[src/rtl/fp_add_arbiter.sv]
// fp_add_arbiter: round-robin sharing of one external pipelined fp_add_2 among NUM_REQ requesters
// Ports: clk/reset (async, active-high); enable gates new grants only.
//   req_valid/req_ready/req_a/req_b: per-requester operand handshake, operands packed [i*W +: W].
//   add_a/add_b: registered operands to the adder; add_sign/add_exponent/add_mantissa: adder result.
//   res_valid/res_id/res_data: tagged result, ADD_LATENCY+1 cycles after the handshake.
//   busy: any op in the issue register or the tag delay line.
module fp_add_arbiter #(
  parameter int NUM_REQ = 4,
  parameter int EXPONENT_WIDTH = 8,
  parameter int MANTISSA_WIDTH = 23,
  parameter int ADD_LATENCY = 1,
  localparam int W = 1 + EXPONENT_WIDTH + MANTISSA_WIDTH,
  localparam int ID_W = NUM_REQ > 1 ? $clog2(NUM_REQ) : 1
) (
  input  logic                      clk,
  input  logic                      reset,
  input  logic                      enable,
  input  logic [NUM_REQ-1:0]        req_valid,
  output logic [NUM_REQ-1:0]        req_ready,
  input  logic [NUM_REQ*W-1:0]      req_a,
  input  logic [NUM_REQ*W-1:0]      req_b,
  output logic [W-1:0]              add_a,
  output logic [W-1:0]              add_b,
  input  logic                      add_sign,
  input  logic [EXPONENT_WIDTH-1:0] add_exponent,
  input  logic [MANTISSA_WIDTH-1:0] add_mantissa,
  output logic                      res_valid,
  output logic [ID_W-1:0]           res_id,
  output logic [W-1:0]              res_data,
  output logic                      busy
);
  logic [ID_W-1:0] last_q, last_d, gidx;
  logic found;
  logic [W-1:0] add_a_q, add_a_d, add_b_q, add_b_d;
  // index 0 is the issue stage, index ADD_LATENCY lines up with the adder output
  logic [ADD_LATENCY:0] vld_q, vld_d;
  logic [ID_W-1:0] tag_q [ADD_LATENCY+1];
  logic [ID_W-1:0] tag_d [ADD_LATENCY+1];
  // search starts one past the last grant, so the last winner is checked last
  always_comb begin
    found = 1'b0;
    gidx = last_q;
    for (int k = 1; k <= NUM_REQ; k++) begin
      if (enable && !found && req_valid[ID_W'((int'(last_q) + k) % NUM_REQ)]) begin
        found = 1'b1;
        gidx = ID_W'((int'(last_q) + k) % NUM_REQ);
      end
    end
  end
  always_comb begin
    last_d = gidx;
    add_a_d = found ? req_a[gidx*W +: W] : add_a_q;
    add_b_d = found ? req_b[gidx*W +: W] : add_b_q;
    vld_d = {vld_q[ADD_LATENCY-1:0], found};
    tag_d[0] = gidx;
    for (int k = 1; k <= ADD_LATENCY; k++) tag_d[k] = tag_q[k-1];
  end
  always_ff @(posedge clk or posedge reset) begin
    if (reset) begin
      last_q <= ID_W'(NUM_REQ - 1);
      add_a_q <= '0;
      add_b_q <= '0;
      vld_q <= '0;
      for (int k = 0; k <= ADD_LATENCY; k++) tag_q[k] <= '0;
    end else begin
      last_q <= last_d;
      add_a_q <= add_a_d;
      add_b_q <= add_b_d;
      vld_q <= vld_d;
      for (int k = 0; k <= ADD_LATENCY; k++) tag_q[k] <= tag_d[k];
    end
  end
  assign req_ready = NUM_REQ'(found) << gidx;
  assign add_a = add_a_q;
  assign add_b = add_b_q;
  assign res_valid = vld_q[ADD_LATENCY];
  assign res_id = tag_q[ADD_LATENCY];
  assign res_data = {add_sign, add_exponent, add_mantissa};
  assign busy = |vld_q;
endmodule

[config.mk]
export PLATFORM = ihp-sg13g2
export DESIGN_NAME = fp_add_arbiter
export DESIGN_NICKNAME = d
export VERILOG_FILES = /design/src/rtl/fp_add_arbiter.sv
export SDC_FILE = /design/constraint.sdc
export NUM_CORES = 1
export LEC_CHECK = 0
export BUFFER_PORTS_ARGS = -buffer_cell sg13g2_buf_2
export CORE_MARGIN = 24
export CORE_UTILIZATION = 42
export DETAILED_ROUTE_END_ITERATION = 10
export GPL_TIMING_DRIVEN = 0
export PLACE_DENSITY = 0.86
export RECOVER_POWER = 25
export REMOVE_ABC_BUFFERS = 1
export SETUP_SLACK_MARGIN = 0.2
export SYNTH_ARGS = -nofsm -noshare
export SYNTH_HDL_FRONTEND = slang
export SYNTH_SLANG_ARGS = --single-unit
[constraint.sdc]
create_clock -name clk -period 2 [get_ports clk]
set_input_delay 0.4 -clock clk [delete_from_list [all_inputs] [get_ports clk]]
set_output_delay 0.4 -clock clk [all_outputs]
set_load 0.03 [all_outputs]
[ihp-sg13g2_excerpts/config.mk]
# From ihp-sg13g2/config.mk (excerpt)
# The design's config.mk overrides what is set with ?=.
export DONT_USE_CELLS += \
sg13g2_lgcp_1 \
sg13g2_sighold \
sg13g2_slgcp_1 \
sg13g2_dfrbp_2
export IO_PLACER_V ?= Metal2
export IO_PLACER_H ?= Metal3
export CORE_MARGIN ?= 17.5
export PLACE_DENSITY ?= 0.65
export MIN_ROUTING_LAYER    ?= Metal2
export MAX_ROUTING_LAYER    ?= Metal5
[ihp-sg13g2_excerpts/tech.lef]
# From ihp-sg13g2/lef/sg13g2_tech.lef (excerpt)
LAYER Metal2
  TYPE ROUTING ;
  DIRECTION VERTICAL ;
  PITCH 0.48 ;
  WIDTH 0.20 ;
END Metal2
LAYER Metal3
  TYPE ROUTING ;
  DIRECTION HORIZONTAL ;
  PITCH 0.42 ;
  WIDTH 0.20 ;
END Metal3
LAYER Metal4
  TYPE ROUTING ;
  DIRECTION VERTICAL ;
  PITCH 0.48 ;
  WIDTH 0.20 ;
END Metal4
LAYER Metal5
  TYPE ROUTING ;
  DIRECTION HORIZONTAL ;
  PITCH 0.42 ;
  WIDTH 0.20 ;
END Metal5
# From ihp-sg13g2/lef/sg13g2_stdcell.lef (excerpt)
SITE CoreSite
  CLASS CORE ;
  SIZE 0.48 BY 3.78 ;
END CoreSite
[ihp-sg13g2_excerpts/setRC.tcl]
# From ihp-sg13g2/setRC.tcl (excerpt)
# Resistance in kohm and capacitance in pF, per um of wire. Final timing uses extracted values instead.
set_layer_rc -layer Metal2 -resistance 2.53519E-03 -capacitance 1.69121E-04
set_layer_rc -layer Metal3 -resistance 1.54329E-03 -capacitance 1.82832E-04
set_layer_rc -layer Metal4 -resistance 6.31424E-04 -capacitance 1.66454E-04
set_layer_rc -layer Metal5 -resistance 6.84051E-04 -capacitance 8.57431E-05
set_wire_rc -signal -resistance 2.07259E-03 -capacitance 1.73072E-04
set_wire_rc -clock -resistance 2.48603E-03 -capacitance 1.44812E-04
[ihp-sg13g2_excerpts/cells.lib]
/* Excerpt of the cell library that the flow read, with its values unchanged. Cells: for some kinds
   of gate, the type with the most total area after synthesis of run 1. Some cells of the worst
   setup path after layout of run 1 are included. Delay tables are given for some arcs of that path.
   Of an arc's conditions, only those that set its delay on the path are kept. Other cells,
   attributes and tables are omitted. */
/* ihp-sg13g2/lib/sg13g2_stdcell_typ_1p20V_25C.lib */
library (sg13g2_stdcell_typ_1p20V_25C) {
  delay_model : table_lookup;
  capacitive_load_unit (1,pf);
  leakage_power_unit : "1pW";
  time_unit : "1ns";
  voltage_unit : "1V";
  nom_temperature : 25;
  nom_voltage : 1.2;
  operating_conditions (sg13g2_stdcell_typ_1p20V_25C) {
    process : 1;
    temperature : 25;
    voltage : 1.2;
  }
  lu_table_template (TIMING_DELAY_7x7ds1) {
    variable_1 : input_net_transition;
    variable_2 : total_output_net_capacitance;
  }
  cell (sg13g2_a221oi_1) {
    area : 14.5152;
    cell_leakage_power : 157.856;
    pin (Y) {
      direction : "output";
      function : "!((A1*A2)+(B1*B2)+C1)";
      max_capacitance : 0.3;
    }
    pin (A1) {
      direction : "input";
      capacitance : 0.00296655;
    }
    pin (A2) {
      direction : "input";
      capacitance : 0.00300247;
    }
    pin (B1) {
      direction : "input";
      capacitance : 0.00292453;
    }
    pin (B2) {
      direction : "input";
      capacitance : 0.00302059;
    }
    pin (C1) {
      direction : "input";
      capacitance : 0.0028559;
    }
  }
  cell (sg13g2_dfrbpq_1) {
    area : 48.9888;
    cell_leakage_power : 510.516;
    pin (Q) {
      direction : "output";
      function : "IQ";
      max_capacitance : 0.3;
    }
    pin (CLK) {
      direction : "input";
      capacitance : 0.00276968;
    }
    pin (D) {
      direction : "input";
      capacitance : 0.00141962;
    }
    pin (RESET_B) {
      direction : "input";
      capacitance : 0.00508666;
    }
    ff (IQ,IQN) {
      clear : "RESET_B'";
      clocked_on : "CLK";
      next_state : "D";
    }
  }
  cell (sg13g2_inv_1) {
    area : 5.4432;
    cell_leakage_power : 63.0032;
    pin (Y) {
      direction : "output";
      function : "!(A)";
      max_capacitance : 0.3;
    }
    pin (A) {
      direction : "input";
      capacitance : 0.00286745;
    }
  }
  cell (sg13g2_mux2_1) {
    area : 18.144;
    cell_leakage_power : 246.339;
    pin (X) {
      direction : "output";
      function : "(!S*A0)+(S*A1)";
      max_capacitance : 0.3;
    }
    pin (A0) {
      direction : "input";
      capacitance : 0.00278055;
    }
    pin (A1) {
      direction : "input";
      capacitance : 0.00288461;
    }
    pin (S) {
      direction : "input";
      capacitance : 0.00505031;
    }
  }
  cell (sg13g2_nor2_1) {
    area : 7.2576;
    cell_leakage_power : 82.9235;
    pin (Y) {
      direction : "output";
      function : "!(A+B)";
      max_capacitance : 0.3;
    }
    pin (A) {
      direction : "input";
      capacitance : 0.00304068;
    }
    pin (B) {
      direction : "input";
      capacitance : 0.00291906;
    }
  }
  cell (sg13g2_nor3_2) {
    area : 16.3296;
    pin (Y) {
      direction : "output";
      function : "!(A+B+C)";
      max_capacitance : 0.6;
      timing () {
        related_pin : "B";
        timing_sense : negative_unate;
        timing_type : combinational;
        cell_rise (TIMING_DELAY_7x7ds1) {
          index_1 ("0.0186, 0.0966, 0.174, 0.3294, 0.6408, 1.263, 2.5074");
          index_2 ("0.001, 0.0468, 0.078, 0.1296, 0.216, 0.36, 0.6");
          values ( \
            "0.0646975, 0.269395, 0.406645, 0.633352, 1.01275, 1.64505, 2.69874", \
            "0.0892436, 0.298488, 0.43628, 0.663492, 1.04352, 1.67575, 2.72967", \
            "0.103805, 0.324675, 0.46273, 0.689967, 1.07028, 1.70316, 2.75697", \
            "0.121817, 0.374676, 0.516109, 0.744561, 1.12484, 1.75806, 2.81241", \
            "0.144463, 0.459076, 0.61494, 0.853322, 1.23753, 1.87139, 2.92623", \
            "0.178861, 0.584793, 0.771326, 1.04058, 1.44919, 2.09473, 3.1501", \
            "0.233236, 0.762208, 1.00207, 1.33103, 1.8054, 2.50736, 3.5984" \
          );
        }
      }
    }
    pin (A) {
      direction : "input";
      capacitance : 0.00575969;
    }
    pin (B) {
      direction : "input";
      capacitance : 0.0057518;
    }
    pin (C) {
      direction : "input";
      capacitance : 0.00557185;
    }
  }
  cell (sg13g2_xor2_1) {
    area : 14.5152;
    pin (X) {
      direction : "output";
      function : "(A^B)";
      max_capacitance : 0.3;
      timing () {
        related_pin : "A";
        timing_sense : positive_unate;
        timing_type : combinational;
        when : "!B";
        cell_rise (TIMING_DELAY_7x7ds1) {
          index_1 ("0.0186, 0.0966, 0.174, 0.3294, 0.6408, 1.263, 2.5074");
          index_2 ("0.001, 0.0234, 0.039, 0.0648, 0.108, 0.18, 0.3");
          values ( \
            "0.0718354, 0.20564, 0.296091, 0.445045, 0.694123, 1.10901, 1.8009", \
            "0.108702, 0.241829, 0.332504, 0.481608, 0.731002, 1.14627, 1.83807", \
            "0.133612, 0.266107, 0.356604, 0.505868, 0.755481, 1.17018, 1.86198", \
            "0.170334, 0.302101, 0.392365, 0.541445, 0.790967, 1.2063, 1.8977", \
            "0.222817, 0.356297, 0.446345, 0.594935, 0.844276, 1.25952, 1.95092", \
            "0.293503, 0.432867, 0.521934, 0.669898, 0.91868, 1.33356, 2.0253", \
            "0.387629, 0.541088, 0.629822, 0.776436, 1.02483, 1.43892, 2.13028" \
          );
        }
      }
    }
    pin (A) {
      direction : "input";
      capacitance : 0.00574527;
    }
    pin (B) {
      direction : "input";
      capacitance : 0.00513561;
    }
  }
}
======== Use of the excerpt's cells after synthesis of run 1 ========
cells by type
  library cell      number  area (um^2)
  dfrbpq_1          72      3527.2
  mux2_1            132     2395.0
  inv_1             258     1404.3
  a221oi_1          66      958.0
  nor2_1            67      486.3
  xor2_1            1       14.5
  other types (23)  114     1413.3
  total             710     10198.6

======== Cell delays on the worst setup path of the routed design of run 1 ========
Extracted parasitics: loads include the wires, and delays are computed at the effective capacitance, not at the whole load.
launch
  path kind ............................... flip-flop to output port
  launch clock arrival .................... 0.2904 ns
arc by arc
  library cell  timing arc  edges         wire delay to the input (ns)  input slew (ns)  load (pF)  arc delay (ns)
  dfrbpq_2      CLK -> Q    rise -> rise  0.0000                        0.0284           0.0172     0.1976
  buf_8         A -> X      rise -> rise  0.0002                        0.0477           0.0396     0.0850
  mux2_1        S -> X      rise -> fall  0.0004                        0.0330           0.0052     0.1573
  a22oi_1       B2 -> Y     fall -> rise  0.0000                        0.0410           0.0155     0.1440
  nand2b_1      B -> Y      rise -> fall  0.0003                        0.1622           0.0098     0.1209
  nand2_2       B -> Y      fall -> rise  0.0001                        0.0828           0.0131     0.0659
  xor2_1        A -> X      rise -> rise  0.0003                        0.0494           0.0267     0.2388
  inv_4         A -> Y      rise -> fall  0.0007                        0.2408           0.0127     0.0605
  buf_8         A -> X      fall -> fall  0.0001                        0.0457           0.0256     0.0846
  buf_16        A -> X      fall -> fall  0.0004                        0.0255           0.0285     0.0712
  nor3_2        B -> Y      fall -> rise  0.0005                        0.0214           0.0163     0.1339
  buf_8         A -> X      rise -> rise  0.0003                        0.1347           0.0386     0.1206
at the end point
  arrival ................................. 1.7751 ns
  required time ........................... 1.6000 ns
  slack ................................... -0.1751 ns

==> flow_summary_export.csv, run 1 <==
group,metric,value,unit
worst_setup_path,cp_cell_sequence,"buf_8 > mux2_1 > a22oi_1 > nand2b_1 > nand2_2 > xor2_1 > inv_4 > buf_8 > buf_16 > nor3_2 > buf_8",
flow_run,max_cap_viol_count,0,
drt,ant_nets,0,
layout,final_common_cell,"buf_2",
worst_hold_path,holdCritStartpoint,"tag_d[0]",
floorplan,initial_utilization,43.4,%
synthesis,yosys_warnings,1,
worst_hold_path,hold_end,"res_id[0]",
placement,hpwl,28700,um
sta,hold_violations,0,
status,violations,"max-fanout violations, negative setup slack",
drt,dr_total_vias,6142,
power_and_ir_drop,power,0.0141,W
synthesis,synth_top_area_share,34.6,%
worst_setup_path,required,1.60,ns
synthesis,syn-instance-count,710,
worst_setup_path,cpPeakStageDelay,0.24,ns
worst_setup_path,cpMostUsedCell,"buf_8",
clocking,h-tree-depth,4,
floorplan,ios,399,
layout,mostFrequentLayoutCells,"buf_2 (345), inv_1 (266), mux2_1 (131), dfrbpq_1 (70), a221oi_1 (66)",
sta,hold_ws,0.194,ns
grt,grt_pass1_vias,6317,
status,status,"finished, violations left",
power_and_ir_drop,seqPwrFrac,23.1,%
worst_setup_path,worstReg2RegEnd,"add_b[24]",
sta,slew_headroom,90.1,%
layout,antenna_cells,0,
synthesis,synth.distinct_cells,29,
power_and_ir_drop,p_comb_share,64.6,%
worst_setup_path,worst_ep_arrival_time,1.78,ns
power_and_ir_drop,p_sw,0.00448,W
drt,first_iter_violations,480,
sta,fin_crit,2.18,ns
grt,grt-ovfl-total,0,
drt,post_drt_wl_per_cell,32.8,um
clocking,worstSkewPairLatency,0.29,ns
sta,skew,0.00350,ns
clocking,numCtsBuffers,17,
power_and_ir_drop,swShare,31.9,%
drt,totalWireLength,36500,um
synthesis,synth_largest_area_cell,"dfrbpq_1",
synthesis,synth.area.top_cells,"dfrbpq_1 (35%), mux2_1 (23%), inv_1 (14%)",
power_and_ir_drop,clkPwrFrac,12.3,%
clocking,cts.sinks,72,
worst_setup_path,worst-path-buf-inv,5,
sta,drv_fanout,1,
worst_setup_path,critPathLaunchType,"flop",
floorplan,die_h,204,um
sta,worst_slack,-0.175,ns
synthesis,synthFlopType,"dfrbpq_1",
layout,nets,1401,
sta,fmax,460,MHz
drt,drc,0,
clocking,cts_tree,"built",
floorplan,nWellTaps,0,
drt,viasPerCell,5.52,
sta,setup_viol,36,
placement,port_buffers,334,
worst_setup_path,regToRegStartpoint,"last_q[0]",
clocking,cts_root_buffer,"buf_8",
floorplan,std_cell_rows,40,
worst_setup_path,worstSetupPathType,"flop to primary output",
layout,layout-drive-gt1-share,40.0,%
power_and_ir_drop,power.density,919,nW/um2
sta,finalCritPeriodShare,109,%
power_and_ir_drop,static-leakage-power,675,nW
grt,grt_max_degree,17,
worst_setup_path,r2r_slack,-0.12,ns
worst_hold_path,whs_path_depth,0,
synthesis,synthesis.area,10200,um2
power_and_ir_drop,ir_worst_vdd,0.0101,V
synthesis,syn_area_per_cell,14.4,um2
floorplan,dieArea,41500,um2
clocking,clk_pin_slew,0.03,ns
synthesis,synth-seq-cells,72,
floorplan,core_area,23500,um2
worst_setup_path,setup.worst_path.end_class,"primary output",
sta,worst_pin_slew,0.248,ns
worst_setup_path,critPathTopFamily,"buffers and inverters",
synthesis,ys_seq_area_share,34.6,%
sta,rsz0062_at_grt,"true",
placement,place.gp.congestion,0.618,
grt,grt_pass1_wl,50500,um
layout,area_growth,50.2,%
grt,antenna_found_initial,0,
worst_setup_path,ff2ff_path_depth,17,
clocking,cts_buffer_depth,2,
drt,drt_pass1_iterations,5,
worst_setup_path,path_max_fanout,6,
grt,grt_usage,11.0,%
worst_hold_path,hp-class,"flop to flop",
floorplan,die_x,204,um
power_and_ir_drop,p_int,0.00959,W
sta,slew_violations,0,
worst_setup_path,critPathSlowestCell,"xor2_1",
[worst max path at each step]
stage	startpoint	to	slack [ns]	cells past startpoint
6_report	last_q[0]	req_ready[0]	-0.18	11
5_1_grt	last_q[0]	req_ready[0]	-0.24	11
4_1_cts	last_q[1]	req_ready[0]	-0.01	11
3_5_place_dp	req_valid[3]	add_a[11]	-0.86	14
3_3_place_gp	req_valid[3]	add_b[16]	-3.09	8
2_1_floorplan	req_valid[3]	add_b[16]	-1.24	7
[sequential cells by signal, summed over array words and instances, names as in the netlist]
signal and count:
add_a 32, add_b 32, last_q 2, res_id 2
tag_d 2, vld_q 2
[Yosys cell counts (4+ instances only)]
master and instances:
inv_1 258, mux2_1 132, dfrbpq_1 72, nor2_1 67, a221oi_1 66, buf_1 46
buf_16 9, buf_2 8, buf_4 5, buf_8 5, nand2_1 5, nor3_1 5
a22oi_1 4, nor2b_1 4, o21ai_1 4
[metal layers]
layer	up-vias	routed length [um]	track usage, %
Metal1	3048	-	-
Metal2	2878	18900	26.8
Metal3	204	15900	17.6
Metal4	12	1340	0.327
Metal5	-	373	0.317
[cells by family after synthesis]
logic type,after synthesis,share of synthesized area [%]
xor gates and xnor gates,2,0.285
muxes,134,23.9
AOI/OAI and AO/OA,76,10.4
DFF,72,34.6
and+or+nand+nor,92,6.99
buffers and inverters,334,23.9
[metrics by stage]
step                      setup WS, ns  instance area [um2]  cells  util (%)  setup TNS [ns]
final                           -0.175                15300   1112      65.2           -2.57
after global routing            -0.243                15300   1112      65.2           -6.21
after CTS                      -0.0140                14900   1098      63.2         -0.0449
after detailed placement        -0.865                12700   1041      54.1          -46.26
after global placement           -3.09                12200    971      52.0         -233.90
after floorplan                  -1.24                 9190    637         -          -77.34
[power by group through the flow]
stage	Combinational (W)	Sequential [W]	Clock (W)
2_1_floorplan	0.00337	0.00384	0
3_3_place_gp	0.00528	0.00322	0
3_5_place_dp	0.00583	0.00323	0
4_1_cts	0.00811	0.00324	0.00175
5_1_grt	0.00954	0.00330	0.00182
6_report	0.00909	0.00325	0.00174
[cell type report]
type | count | area [um2]
inverter | 261 | 1440
clock buffer | 17 | 749
clock inverter | 8 | 43.5
sequential | 72 | 3530
multi-input combinational | 304 | 4290
fill | 1097 | 8190
timing repair buffer | 450 | 5270
[repair_timing]
item	in CTS	in global routing
endpoints found under the setup margin	68	68
pin swaps	28	35
endpoints found under the hold margin	0	0
gates resized for setup	159	42
setup buffers	32	14
hold buffers	0	0
Power figures use the tool's default switching activity.
==> run 2, diff against run 1 <==
--- a/config.mk
+++ b/config.mk
@@ -7,10 +7,10 @@
 export LEC_CHECK = 0
 export BUFFER_PORTS_ARGS = -buffer_cell sg13g2_buf_2
 export CORE_MARGIN = 24
-export CORE_UTILIZATION = 42
+export CORE_UTILIZATION = 40
 export DETAILED_ROUTE_END_ITERATION = 10
 export GPL_TIMING_DRIVEN = 0
-export PLACE_DENSITY = 0.86
+export PLACE_DENSITY = 0.82
 export RECOVER_POWER = 25
 export REMOVE_ABC_BUFFERS = 1
 export SETUP_SLACK_MARGIN = 0.2
==> run 2 against run 1 <==
Against the previous run:
- routed wire length rose by 2.3%
- core utilization decreased by 3.1 points
- final cell count increased by 0.27%
- sequential power barely moved
- sequential share of layout area unchanged
- largest power group unchanged
- worst hold slack improved by 0.0074 ns
- total power shrank 3.7%
- combinational power shrank 5.9%
- non-clock buffer count up 3
- count of clock-buffer cells in the layout stayed put
- global-route usage shrank 0.12 points
- the run still ends with max-fanout violations, negative setup slack unresolved
==> flow_summary_export.csv, run 2 (synthesis gave the netlist of run 1 again) <==
group,metric,value,unit
status,status,"finished, violations left",
status,violations,"max-fanout violations, negative setup slack",
grt,grt.busiest_layer,"Metal2",
floorplan,nWellTaps,0,
placement,hpwl,28100,um
sta,worst_pin_slew,0.301,ns
worst_setup_path,critPathLaunchType,"flop",
clocking,cts_tree,"built",
drt,viasPerCell,5.68,
sta,worst_slack,-0.219,ns
clocking,cts_root_buffer,"buf_8",
sta,setup_tns,-2.22,ns
drt,wl_metal4,1690,um
grt,grt-ovfl-total,0,
clocking,worstSkewPairLatency,0.30,ns
worst_setup_path,worst_ep_arrival_time,1.82,ns
placement,pre_cts_ws,-1.08,ns
floorplan,die_h,208,um
flow_run,max_cap_viol_count,0,
drt,drc,0,
grt,grt_use_metal3,17.6,%
layout,mostFrequentLayoutCells,"buf_2 (346), inv_1 (266), mux2_1 (132), dfrbpq_1 (70)",
sta,setup_viol,49,
drt,first_iter_violations,449,
grt,grt_max_degree,17,
grt,use_metal2,26.2,%
power_and_ir_drop,power,0.0136,W
layout,final_common_cell,"buf_2",
grt,grt_pass1_wl,50900,um
drt,drt_pass1_iterations,4,
grt,grt_pass1_vias,6336,
placement,place_area,12800,um2
layout,antenna_cells,0,
grt,metal4_usage,0.495,%
sta,finalCritPeriodShare,111,%
sta,slew_headroom,88.0,%
clocking,cts_buffer_depth,2,
floorplan,std_cell_rows,41,
clocking,clk_pin_slew,0.03,ns
layout,nets,1404,
layout,layout-drive-gt1-share,39.0,%
worst_setup_path,path_max_fanout,5,
sta,slew_violations,0,
worst_setup_path,required,1.60,ns
drt,dr_total_vias,6330,
sta,skew,0.00922,ns
drt,ant_nets,0,
worst_setup_path,setup.worst_path.end_class,"primary output",
grt,grt_usage,10.9,%
clocking,numCtsBuffers,17,
grt,antenna_found_initial,0,
clocking,h-tree-depth,4,
drt,dr_wl_metal3,16600,um
worst_setup_path,regToRegStartpoint,"last_q[1]",
power_and_ir_drop,power.density,885,nW/um2
drt,post_drt_wl_per_cell,33.5,um
worst_setup_path,worstSetupPathType,"flop to primary output",
layout,final_cell_area,15300,um2
power_and_ir_drop,static-leakage-power,746,nW
sta,rsz0062_at_grt,"true",
placement,port_buffers,334,
sta,drv_fanout,1,
floorplan,core_area,24700,um2
sta,fin_crit,2.22,ns
floorplan,die_x,208,um
worst_hold_path,holdCritStartpoint,"tag_d[0]",
worst_hold_path,hp-class,"flop to flop",
power_and_ir_drop,ir_worst_vdd,0.00607,V
clocking,cts.sinks,72,
drt,wl_metal2,18800,um
floorplan,dieArea,43100,um2
floorplan,ios,399,
sta,hold_violations,0,
floorplan,initial_utilization,41.3,%
layout,area_growth,50.2,%
placement,place.gp.congestion,0.621,
sta,fmax,451,MHz
sta,hold_ws,0.201,ns
worst_setup_path,startpoint,"last_q[1]",
drt,totalWireLength,37400,um
[run 2: cell type report]
cell class	count	area (um2)
Clock buffer	17	749
Clock inverter	8	43.5
Fill cell	1216	9380
Inverter	261	1440
Multi-Input combinational cell	304	4280
Sequential cell	72	3530
Timing Repair Buffer	453	5280
[run 2: stage by stage]
step                      instances  utilization, %
after floorplan                 637               -
after global placement          971            49.5
after detailed placement       1046            51.7
after CTS                      1106            61.3
after global routing           1115            62.0
final                          1115            62.0
[run 2: report_power, final]
group          total, W  internal [W]  switching, W
Combinational   0.00855       0.00489       0.00366
Clock           0.00174       0.00121      0.000534
Sequential      0.00327       0.00302      0.000254
Total            0.0136       0.00911       0.00445
[run 2: timing repair]
item                                   4_1_cts  5_1_grt
endpoints found under the hold margin        0        0
pin swaps                                   31       21
hold buffers                                 0        0
cloned                                       0        0
setup endpoints to repair                   68       68
setup buffers                               35        9
resized for setup                          170       17
[run 2: path summary, 6_finish.rpt]
kind / end / slack (ns) / cells past startpoint
hold / removal: res_id[0] / 0.20 / 0
setup reg to reg: add_a[31] / -0.09 / 18
hold reg to reg: res_id[0] / 0.20 / 0
max in group asynchronous: add_a[10] / 0.70 / 6
setup / recovery: req_ready[0] / -0.22 / 12
min in group asynchronous: add_b[8] / 0.51 / 3
[run 2: critical path, stage by stage (launching register included)]
cell and delay (ns):
dfrbpq_2 0.20, buf_8 0.08, mux2_2 0.18, a22oi_1 0.14, nand2b_1 0.12, nand2_2 0.07
xor2_1 0.20, inv_4 0.07, buf_16 0.08, buf_16 0.07, buf_16 0.07, nor3_2 0.12
buf_8 0.11
[run 2: layer usage]
layer	part of all wire, %	vias to the layer above
Metal4	4.5	20
Metal3	45	269
Metal1	-	3053
Metal5	0.66	-
Metal2	50	2988
==> run 3, diff against run 2 <==
--- a/config.mk
+++ b/config.mk
@@ -14,6 +14,7 @@
 export RECOVER_POWER = 25
 export REMOVE_ABC_BUFFERS = 1
 export SETUP_SLACK_MARGIN = 0.2
+export SKIP_LAST_GASP = 1
 export SYNTH_ARGS = -nofsm -noshare
 export SYNTH_HDL_FRONTEND = slang
 export SYNTH_SLANG_ARGS = --single-unit
==> run 3 against run 2 <==
Against the previous run:
- the flow still finishes with violations (max-fanout violations, negative setup slack)
- worst setup slack gained 0.046 ns
- clock skew shrank 0.0014 ns
- sequential power is essentially flat
- combinational power shrank 4.3%
- core utilization shrank 0.87 points
- largest cell class unchanged
==> flow_summary_export.csv, run 3 (synthesis gave the netlist of run 1 again) <==
group,metric,value,unit
layout,layout-drive-gt1-share,39.0,%
worst_hold_path,holdCritStartpoint,"tag_d[0]",
drt,wl_metal2,18100,um
floorplan,core_area,24700,um2
power_and_ir_drop,power.density,871,nW/um2
worst_setup_path,worst_ep_arrival_time,1.77,ns
worst_setup_path,setup.worst_path.end_class,"primary output",
floorplan,dieArea,43100,um2
floorplan,nWellTaps,0,
status,violations,"max-fanout violations, negative setup slack",
drt,drt_pass1_iterations,4,
sta,finalCritPeriodShare,109,%
floorplan,std_cell_rows,41,
layout,final_cell_area,15100,um2
layout,mostFrequentLayoutCells,"buf_2 (343), inv_1 (266), mux2_1 (132), dfrbpq_1 (70)",
sta,rsz0062_at_grt,"true",
layout,fillers,1225,
power_and_ir_drop,static-leakage-power,755,nW
worst_setup_path,regToRegStartpoint,"last_q[0]",
power_and_ir_drop,ir_worst_vdd,0.00607,V
layout,antenna_cells,0,
grt,grt-ovfl-total,0,
placement,pre_cts_ws,-1.08,ns
clocking,cts.sinks,72,
clocking,cts_root_buffer,"buf_8",
layout,area_growth,48.1,%
drt,dr_total_vias,6151,
worst_setup_path,worstReg2RegEnd,"add_a[31]",
placement,place_area,12800,um2
grt,grt_pass1_vias,6335,
grt,grt_pass1_wl,49900,um
drt,drc,0,
placement,place.gp.congestion,0.621,
layout,layout.cells.non_filler,1109,
placement,hpwl,28100,um
clocking,h-tree-depth,4,
clocking,cts_tree,"built",
sta,worst_pin_slew,0.255,ns
worst_hold_path,hp-class,"flop to flop",
clocking,clk_pin_slew,0.03,ns
worst_setup_path,ff2ff_path_depth,17,
floorplan,die_h,208,um
drt,post_drt_wl_per_cell,32.5,um
grt,antenna_found_initial,0,
status,status,"finished, violations left",
placement,place_inst,1046,
sta,setup_viol,30,
floorplan,die_x,208,um
drt,ant_nets,0,
worst_setup_path,path_max_fanout,4,
drt,viasPerCell,5.55,
drt,first_iter_violations,355,
placement,port_buffers,334,
worst_setup_path,required,1.60,ns
sta,fin_crit,2.17,ns
layout,nets,1398,
sta,drv_fanout,1,
drt,totalWireLength,36000,um
layout,final_common_cell,"buf_2",
flow_run,max_cap_viol_count,0,
clocking,worstSkewPairLatency,0.30,ns
sta,fmax,460,MHz
worst_hold_path,hold_end,"res_id[0]",
worst_setup_path,r2r_slack,-0.07,ns
sta,slew_violations,0,
drt,dr_wl_metal3,16500,um
worst_setup_path,worstSetupPathType,"flop to primary output",
worst_setup_path,critPathLaunchType,"flop",
sta,slew_headroom,89.8,%
drt,wl_metal4,1190,um
grt,grt_max_degree,17,
sta,hold_violations,0,
sta,skew,0.00779,ns
clocking,numCtsBuffers,17,
sta,worst_slack,-0.173,ns
floorplan,ios,399,
floorplan,initial_utilization,41.3,%
grt,grt_usage,10.6,%
clocking,cts_buffer_depth,2,
worst_hold_path,whs_path_depth,0,
## run 3: changes by cell type in the layout (fill, tap and decap cells not counted)
| cell | before | now |
|---|---|---|
| buf_8 | 24 | 32 |
| buf_2 | 346 | 343 |
| buf_4 | 10 | 11 |
| buf_16 | 40 | 32 |
| buf_1 | 50 | 46 |
## run 3: worst max-delay path, stage by stage, from the launching register on
cell and delay (ns):
dfrbpq_2 0.21, buf_8 0.09, buf_1 0.10, nor2b_1 0.06, a22oi_1 0.13, nand2b_1 0.12, nand2_2 0.06, xor2_1 0.15
buf_1 0.11, buf_1 0.06, buf_2 0.08, buf_8 0.08, nor3_2 0.13, buf_8 0.12
## run 3: metal layers
metal | track usage, % | part of all wire, % | up-vias
Metal1 | - | - | 3044
Metal2 | 24.8 | 50 | 2897
Metal3 | 17.7 | 46 | 198
Metal4 | 0.546 | 3.3 | 12
Metal5 | 0.163 | 0.58 | -
## run 3: layout make-up
type / count / area (um2) / area share (%)
Clock buffer: 17 / 749 / 4.96
Clock inverter: 8 / 43.5 / 0.288
Inverter: 261 / 1440 / 9.54
Multi-Input combinational cell: 304 / 4280 / 28.3
Sequential cell: 72 / 3530 / 23.4
Timing Repair Buffer: 447 / 5060 / 33.5
## run 3: power by group
group	internal, W	switching (W)	total (W)
Clock	0.00121	0.000523	0.00173
Sequential	0.00302	0.000234	0.00325
Combinational	0.00464	0.00354	0.00818
## run 3: worst max path at each step
stage	startpoint	endpoint	slack, ns	cells past startpoint
finish	last_q[0]	req_ready[3]	-0.17	13
global route	last_q[0]	req_ready[3]	-0.26	13
CTS	last_q[0]	req_ready[0]	-0.08	12
detailed placement	req_valid[3]	add_b[12]	-1.08	16
global placement	req_valid[3]	add_b[16]	-3.05	8
floorplan	req_valid[3]	add_b[16]	-1.24	7
## run 3: through the flow
| stage | hold WS, ns | power (W) | utilization [%] | setup TNS, ns |
|---|---|---|---|---|
| after global routing | 0.216 | 0.0137 | 61.2 | -6.93 |
| after detailed placement | 0.184 | 0.00905 | 51.7 | -53.61 |
| after global placement | 0.184 | 0.00853 | 49.5 | -230.86 |
| after floorplan | 0.184 | 0.00721 | - | -77.34 |
| final | 0.201 | 0.0132 | 61.2 | -1.11 |
| after CTS | 0.190 | 0.0128 | 60.6 | -0.258 |
## run 3: repair_timing
| action | 4_1_cts | 5_1_grt |
|---|---|---|
| hold buffers | 0 | 0 |
| pin swaps | 24 | 11 |
| setup buffers | 35 | 3 |
| gates resized for setup | 159 | 19 |
| setup endpoints to repair | 68 | 68 |
